## src/rtl/op_tracker.sv

```systemverilog
// op_tracker: per-opcode event counters sitting downstream of the capture
// controller. Four saturating-at-LIMIT counters, a running total of accepted
// increments, a saturating round (clear) counter and a sticky protocol-error
// flag. `full` is fed straight back to the controller with zero latency.
//
// Ports:
//   clock    in   rising-edge clock
//   rst_n    in   asynchronous active-low reset
//   en       in   [3:0] one-hot increment request, en[i] -> counter i
//   clear    in   synchronous clear of counters, total and err (beats en)
//   rd_sel   in   [1:0] counter shown on rd_data
//   full     out  any counter equals LIMIT (combinational from registers)
//   rd_data  out  [WIDTH-1:0] selected counter value
//   total    out  [WIDTH+1:0] accepted increments since last clear
//   leader   out  [1:0] argmax of counters, lowest index wins ties
//   rounds   out  [RWIDTH-1:0] clear strobes since reset, saturating
//   err      out  sticky: en had two or more bits high
module op_tracker #(
    parameter int WIDTH  = 8,
    parameter int LIMIT  = 255,
    parameter int RWIDTH = 8
) (
    input  logic              clock,
    input  logic              rst_n,
    input  logic [3:0]        en,
    input  logic              clear,
    input  logic [1:0]        rd_sel,
    output logic              full,
    output logic [WIDTH-1:0]  rd_data,
    output logic [WIDTH+1:0]  total,
    output logic [1:0]        leader,
    output logic [RWIDTH-1:0] rounds,
    output logic              err
);

    localparam logic [WIDTH-1:0] LIM = WIDTH'(LIMIT);

    function automatic logic [2:0] popcount4(input logic [3:0] v);
        return 3'(v[0]) + 3'(v[1]) + 3'(v[2]) + 3'(v[3]);
    endfunction

    logic [WIDTH-1:0]  cnt_q [4];
    logic [WIDTH-1:0]  cnt_d [4];
    logic [WIDTH+1:0]  total_q, total_d;
    logic [RWIDTH-1:0] rounds_q, rounds_d;
    logic              err_q, err_d;
    logic              full_w;
    logic [3:0]        inc;
    logic [1:0]        lead_w;

    // full is decoded from the registered counts so the controller sees it
    // in the same cycle the limit is reached.
    always_comb begin
        full_w = 1'b0;
        for (int i = 0; i < 4; i++) begin
            if (cnt_q[i] == LIM) full_w = 1'b1;
        end
    end

    // Once any counter is full every increment is dropped, which also keeps
    // each counter from ever passing LIMIT.
    always_comb begin
        inc      = en & {4{~full_w & ~clear}};
        total_d  = clear ? '0 : total_q + (WIDTH+2)'(popcount4(inc));
        err_d    = clear ? 1'b0 : (err_q | (popcount4(en) > 3'd1));
        rounds_d = (clear && (rounds_q != '1)) ? rounds_q + 1'b1 : rounds_q;
        for (int i = 0; i < 4; i++) begin
            cnt_d[i] = clear ? '0 : cnt_q[i] + WIDTH'(inc[i]);
        end
    end

    always_ff @(posedge clock or negedge rst_n) begin
        if (!rst_n) begin
            for (int i = 0; i < 4; i++) cnt_q[i] <= '0;
            total_q  <= '0;
            rounds_q <= '0;
            err_q    <= 1'b0;
        end else begin
            for (int i = 0; i < 4; i++) cnt_q[i] <= cnt_d[i];
            total_q  <= total_d;
            rounds_q <= rounds_d;
            err_q    <= err_d;
        end
    end

    // Strictly-greater scan from index 0 so ties keep the lowest index.
    always_comb begin
        lead_w = 2'd0;
        for (int i = 1; i < 4; i++) begin
            if (cnt_q[i] > cnt_q[lead_w]) lead_w = 2'(i);
        end
    end

    assign full    = full_w;
    assign rd_data = cnt_q[rd_sel];
    assign total   = total_q;
    assign leader  = lead_w;
    assign rounds  = rounds_q;
    assign err     = err_q;

endmodule

```

## config.mk

```make
export PLATFORM = ihp-sg13g2
export DESIGN_NAME = op_tracker
export DESIGN_NICKNAME = d
export VERILOG_FILES = /design/src/rtl/op_tracker.sv
export SDC_FILE = /design/constraint.sdc
export NUM_CORES = 1
export LEC_CHECK = 0
export BUFFER_PORTS_ARGS = -buffer_cell sg13g2_buf_2
export CAP_MARGIN = 20
export CORE_MARGIN = 20
export CORE_UTILIZATION = 55
export CTS_BUF_LIST = sg13g2_buf_4 sg13g2_buf_8
export DETAILED_ROUTE_END_ITERATION = 10
export GPL_TIMING_DRIVEN = 1
export PLACE_DENSITY_LB_ADDON = 0.1
export SETUP_SLACK_MARGIN = 0.3
export SLEW_MARGIN = 30
export SYNTH_ARGS = -nofsm -noshare
export SYNTH_HDL_FRONTEND = slang
export SYNTH_SLANG_ARGS = --single-unit
```

## constraint.sdc

```tcl
create_clock -name clock -period 3.2 [get_ports clock]
set_clock_uncertainty 0.15 [all_clocks]
set_input_delay 0.48 -clock clock [delete_from_list [all_inputs] [get_ports clock]]
set_output_delay 0.48 -clock clock [all_outputs]
set_load 0.005 [all_outputs]
```

==> results_dict.tcl, run 1 <==
set metrics [dict create \
    status "complete, no violations" \
    worst_ep_arrival_time_ns 2.56 \
    hp-class "register to register" \
    synthesis.area_um2 7380 \
    hp-start "err$_DFF_PN0_" \
    p_int_w 0.00129 \
    dpl.hpwl_um 11900 \
    vias_per_cell 6.66 \
    dieWidth_um 156 \
    dpl.cell_count 542 \
    taps 0 \
    synthesis.nets 522 \
    hold_path_end "err$_DFF_PN0_" \
    worstPathCellList "inv_1 > nor4_1 > nor3_1 > a21o_2 > a21oi_2 > mux2_1 > a221oi_1 > a22oi_1 > buf_1 > buf_1 > buf_1 > or4_1 > and4_1 > and3_1 > a221oi_1 > buf_2" \
    final_common_cell "nor2_1" \
    first_pass_iters 5 \
    clock.fmax_mhz 313 \
    critPathLaunchType "register" \
    worstSkewPairLatency_ns 0.24 \
    fp.dieArea_um2 24300 \
    stdcell_count 573 \
    grt_max_degree 9 \
    post-route-min-period_ns 3.19 \
    wl_metal3_um 6290 \
    ys_types 35 \
    cts_tree "done" \
    drt-total-wl_um 15100 \
    power_w 0.00171 \
    netSwitchingFraction 0.245 \
    numCtsBuffers 9 \
    drtIter0Drc 193 \
    fillers 692 \
    cts_max_level 3 \
    grt_pass1_wl_um 23700 \
    vias 3814 \
    overflow 0 \
    crit_top_cell "buf_1" \
    yosys_warnings 1 \
    hold_viol 0 \
    p_per_area_nw_per_um2 218 \
    clk_pin_slew_ns 0.06 \
    relSlewSlack 0.848 \
    p_sw_w 0.000419 \
    cp_top_family "compound AO/OA/AOI/OAI gates" \
    min_period_over_period 0.998 \
    cap_violations 0 \
    combPwrFrac 0.275 \
    slowest_delay_ns 0.25 \
    crit_buf_inv 5 \
    drv_slew 0 \
    end_kind "primary output" \
    core_area_um2 12600 \
    p_leak_nw 331 \
    multi_input_area_um2 4220 \
    seq_area_um2 2510 \
    drv_fanout 0 \
    grt_pass1_vias 3693 \
    area_growth_pct 6.17 \
    clock_sinks 51 \
    worstPathRequired_ns 2.57 \
    worstMarginPinSlew_ns 0.381 \
    min_path_cells 2 \
    crit_slowest_cell "dfrbpq_1" \
    avgSynthCellArea_um2 14.4 \
    clockPowerShare 0.146 \
    netlist_instances 513 \
    clock-root-buffer "buf_4" \
    wl_metal2_um 7910 \
    io_buffers 38 \
    initial_utilization 0.584 \
    final_core_util 0.620 \
    r2r_slack_ns 1.02 \
    r2r-end "total[9]$_DFF_PN0_" \
    ant_nets 0 \
    wl_metal4_um 906 \
    layout.nets 579 \
    die_height_um 156 \
    grt_usage 0.0849 \
    ir_drop_mv 2.89 \
    ys_ff_latch 51 \
    p_seq_frac 0.578 \
    cts_buffer_depth 2 \
    rr_worst_depth 10 \
    rows 29 \
    ios 39 \
    final_cell_mix "nor2_1, buf_1, xnor2_1, dfrbpq_1, buf_2" \
    worstPathMaxFanout 7 \
    rsz0062_at_grt "true" \
    path_class "register to primary output" \
    drc 0 \
    ys_seq_area_frac 0.339 \
    place_congestion 0.499 \
    wl_per_cell_um 26.4 \
    worstReg2RegStart "cnt_q[16]$_DFF_PN0_" \
    grt_antenna_before_repair 0 \
    fin_tns_setup_ns 0 \
    layout-drive-gt1-share 0.124 \
    diodes 0 \
    setup_viol 0 \
]
layer usage:
metal,global-route usage,share of wire,vias up
Metal5,0,0.00033,-
Metal4,0.00153,0.060,2
Metal1,-,-,1896
Metal3,0.125,0.42,174
Metal2,0.225,0.52,1742
cell type report:
type                    count  share of cell area
multi-input cells         382               0.539
inverters                  31              0.0215
repair buffers             95              0.0987
clock inverters             5             0.00347
clock buffers               9              0.0167
flip-flops and latches     51               0.321
synth_stat cells, drive strengths merged:
cell type,count,area share
nor2,67,0.066
dfrbpq,51,0.34
buf,49,0.070
xnor2,42,0.083
nand2,41,0.041
inv,31,0.023
o21ai,27,0.033
a21oi,26,0.033
xor2,23,0.045
nand3,22,0.027
nand4,18,0.027
nand2b,16,0.020
mux2,13,0.032
nor3,13,0.016
a221oi,9,0.018
a22oi,9,0.013
a21o,8,0.014
and2,8,0.0098
mux4,8,0.041
nor4,7,0.012
or2,7,0.0086
nor2b,5,0.0061
and3,4,0.0069
nand3b,4,0.0069
or4,3,0.0059
and4,2,0.0039
metrics by stage:
step | hold WS (ns) | cell area [um2] | worst slack [ns]
after floorplan | 0.127 | 7380 | 0.528
after global placement | 0.131 | 7510 | 0.150
after detailed placement | 0.134 | 7510 | 0.00749
after CTS | 0.151 | 7820 | 0.0424
after global routing | 0.168 | 7830 | -0.166
final | 0.147 | 7830 | 0.00605
worst register-to-register path: stages (launching register included):
cell      delay, ns
dfrbpq_2       0.22
buf_1          0.13
nand2_1        0.10
or2_1          0.12
nor4_1         0.06
nor4_2         0.31
nand2b_1       0.27
nor3_1         0.32
nand4_1        0.20
xor2_1         0.13
nor2_1         0.05
cells by family after synthesis:
logic type,count (synthesis),synth area share
muxes,21,0.0735
AOI/OAI and AO/OA,79,0.111
DFF,51,0.339
buffers and inverters,80,0.0925
and+or+nand+nor,217,0.257
xor gates and xnor gates,65,0.128
how the worst max path moves through the flow:
stage                        start        end  slack [ns]  cells past startpoint
2_1_floorplan  cnt_q[22]$_DFF_PN0_  leader[0]        0.53                     16
3_3_place_gp   cnt_q[29]$_DFF_PN0_  leader[1]        0.15                     14
3_5_place_dp   cnt_q[29]$_DFF_PN0_  leader[0]       0.007                     14
4_1_cts        cnt_q[30]$_DFF_PN0_  leader[0]        0.04                     17
5_1_grt        cnt_q[30]$_DFF_PN0_  leader[0]       -0.17                     17
6_report       cnt_q[23]$_DFF_PN0_  leader[1]       0.006                     16
timing repair:
item / CTS / global route
setup endpoints to repair: 2 / 2
setup buffers: 15 / 2
pin swaps: 7 / 1
hold buffers: 0 / 0
resized for setup: 15 / 2
flip-flops by register name, summed over array words and instances (netlist names):
register  count
cnt_q        32
total        10
rounds        8
err           1
power by group through the flow:
stage / Sequential [W] / Combinational (W) / Clock, W
final: 0.000987 / 0.000470 / 0.000250
after global routing: 0.000993 / 0.000518 / 0.000279
after CTS: 0.000987 / 0.000464 / 0.000258
after detailed placement: 0.000998 / 0.000439 / 0
after global placement: 0.000994 / 0.000428 / 0
after floorplan: 0.000985 / 0.000334 / 0
Power figures use the tool's default switching activity.
==> inputs of run 2 (changes only) <==
- SETUP_SLACK_MARGIN: 0.3 -> unset
==> run 2 against run 1 <==
Against the previous run:
- the run now ends with negative setup slack unresolved
- hold slack about the same
- via count decreased by 0.13%
- sequential power is essentially flat
- non-clock buffer count rose by 1
- global-route usage decreased by 0.095 points
- sequential cell count unchanged
- worst setup slack worse by 0.077 ns
- total power rose by 0.85%
- die area unchanged
- utilization about the same
- cell area about the same
- cell count grew 0.17%
==> results_dict.tcl, run 2 (synthesis gave the netlist of run 1 again) <==
set metrics [dict create \
    overflow 0 \
    slowest_delay_ns 0.22 \
    layout-drive-gt1-share 0.117 \
    worstPathRequired_ns 2.57 \
    setup_slack_ns -0.0713 \
    post-route-min-period_ns 3.27 \
    worstPathMaxFanout 5 \
    rows 29 \
    final_common_cell "nor2_1" \
    worstPathCellList "buf_1 > nor2b_1 > o21ai_1 > a22oi_1 > nor2_1 > a21o_1 > mux2_1 > a221oi_1 > a22oi_1 > buf_2 > buf_1 > o21ai_1 > a221oi_1 > buf_2 > and3_1 > a221oi_1 > buf_2" \
    cp_top_family "compound AO/OA/AOI/OAI gates" \
    final_core_util 0.620 \
    layout.nets 580 \
    clock_sinks 51 \
    final_cell_mix "nor2_1, buf_1, dfrbpq_1" \
    grt_usage 0.0839 \
    worstMarginPinSlew_ns 0.394 \
    dpl.hpwl_um 11900 \
    worstReg2RegStart "cnt_q[16]$_DFF_PN0_" \
    crit_slowest_cell "dfrbpq_2" \
    fillers 698 \
    area_growth_pct 6.15 \
    grt_max_degree 9 \
    min_path_cells 2 \
    path_class "register to primary output" \
    ir_drop_mv 3.55 \
    cts_tree "done" \
    place_congestion 0.499 \
    fp.dieArea_um2 24300 \
    drv_slew 0 \
    power_w 0.00172 \
    largest_register_ffs 32 \
    worstSkewPairLatency_ns 0.24 \
    diodes 0 \
    initial_utilization 0.584 \
    numCtsBuffers 9 \
    r2r_slack_ns 1.01 \
    hold_viol 0 \
    grt_pass1_vias 3651 \
    core_area_um2 12600 \
    stdcell_area_um2 7830 \
    dieWidth_um 156 \
    clockPowerShare 0.146 \
    p_per_area_nw_per_um2 220 \
    hp-start "err$_DFF_PN0_" \
    status "finished with violations" \
    hold_path_end "err$_DFF_PN0_" \
    violations "negative setup slack" \
    place_area_um2 7510 \
    cap_violations 0 \
    r2r-end "cnt_q[23]$_DFF_PN0_" \
    grt_pass1_wl_um 23400 \
    grt_antenna_before_repair 0 \
    crit_buf_inv 5 \
    cts_buffer_depth 2 \
    min_period_over_period 1.02 \
    drt-total-wl_um 15300 \
    cts_max_level 3 \
    p_int_w 0.00129 \
    relSlewSlack 0.843 \
    combPwrFrac 0.281 \
    hp-class "register to register" \
    setup_viol 2 \
    drc 0 \
    p_leak_nw 330 \
    seq_area_um2 2510 \
    p_sw_w 0.000431 \
    drtIter0Drc 193 \
    use_metal2 0.222 \
    netSwitchingFraction 0.250 \
    p_seq_frac 0.573 \
    ant_nets 0 \
    clock.fmax_mhz 306 \
    vias 3809 \
    taps 0 \
    cts_hold_buf 0 \
    top_register "cnt_q" \
    multi_input_area_um2 4210 \
    die_height_um 156 \
    first_pass_iters 4 \
    critPathLaunchType "register" \
    use_metal3 0.125 \
    rsz0062_at_grt "true" \
    drv_fanout 0 \
    clk_pin_slew_ns 0.06 \
    wl_per_cell_um 26.6 \
    rr_worst_depth 9 \
    busiest_layer "Metal2" \
    ios 39 \
    vias_per_cell 6.64 \
    io_buffers 38 \
    whs_ns 0.147 \
    clock-root-buffer "buf_4" \
    worst_ep_arrival_time_ns 2.64 \
    use_metal4 0.00153 \
    end_kind "primary output" \
]
[run 2: changes by cell type in the layout (fill, tap and decap cells not counted), sizes merged]
cell | before | now
buf | 104 | 105
[run 2: how the worst max path moves through the flow]
stage / start / endpoint / slack [ns] / depth (start not counted)
floorplan: cnt_q[22]$_DFF_PN0_ / leader[0] / 0.53 / 16
global placement: cnt_q[29]$_DFF_PN0_ / leader[1] / 0.15 / 14
detailed placement: cnt_q[29]$_DFF_PN0_ / leader[0] / 0.007 / 14
CTS: cnt_q[29]$_DFF_PN0_ / leader[0] / -0.002 / 16
global route: cnt_q[30]$_DFF_PN0_ / leader[1] / -0.22 / 17
finish: cnt_q[20]$_DFF_PN0_ / leader[1] / -0.07 / 17
[run 2: repair_timing]
item | CTS | global route
pin swaps | 5 | 6
setup buffers | 6 | 12
gates resized for setup | 5 | 8
endpoints found under the setup margin | 2 | 2
[run 2: layout make-up]
class | instances | area share
Multi-Input combinational cell | 382 | 0.538
Sequential cell | 51 | 0.321
Timing Repair Buffer | 96 | 0.0994
Inverter | 31 | 0.0215
Clock buffer | 9 | 0.0167
Clock inverter | 5 | 0.00348
[run 2: power by group through the flow]
stage          Combinational, W  Clock [W]  Sequential [W]
6_report               0.000484   0.000251        0.000986
5_1_grt                0.000531   0.000279        0.000993
3_3_place_gp           0.000428          0        0.000994
2_1_floorplan          0.000334          0        0.000985
4_1_cts                0.000457   0.000258        0.000986
3_5_place_dp           0.000439          0        0.000998
[run 2: worst min-delay path, stage by stage, from the launching register on]
cell	delay (ns)
dfrbpq_1	0.19
inv_1	0.03
a21oi_1	0.05
[run 2: metrics by stage]
stage	worst slack, ns	TNS, ns	instances
2_1_floorplan	0.528	0	513
3_3_place_gp	0.150	0	542
3_5_place_dp	0.00749	0	542
4_1_cts	-0.00151	-0.00151	562
5_1_grt	-0.216	-0.428	574
6_report	-0.0713	-0.0935	574
[run 2: routing by layer]
| metal | wire length (um) | vias up |
|---|---|---|
| Metal4 | 713 | 0 |
| Metal1 | - | 1896 |
| Metal5 | 0 | - |
| Metal2 | 8270 | 1773 |
| Metal3 | 6280 | 140 |
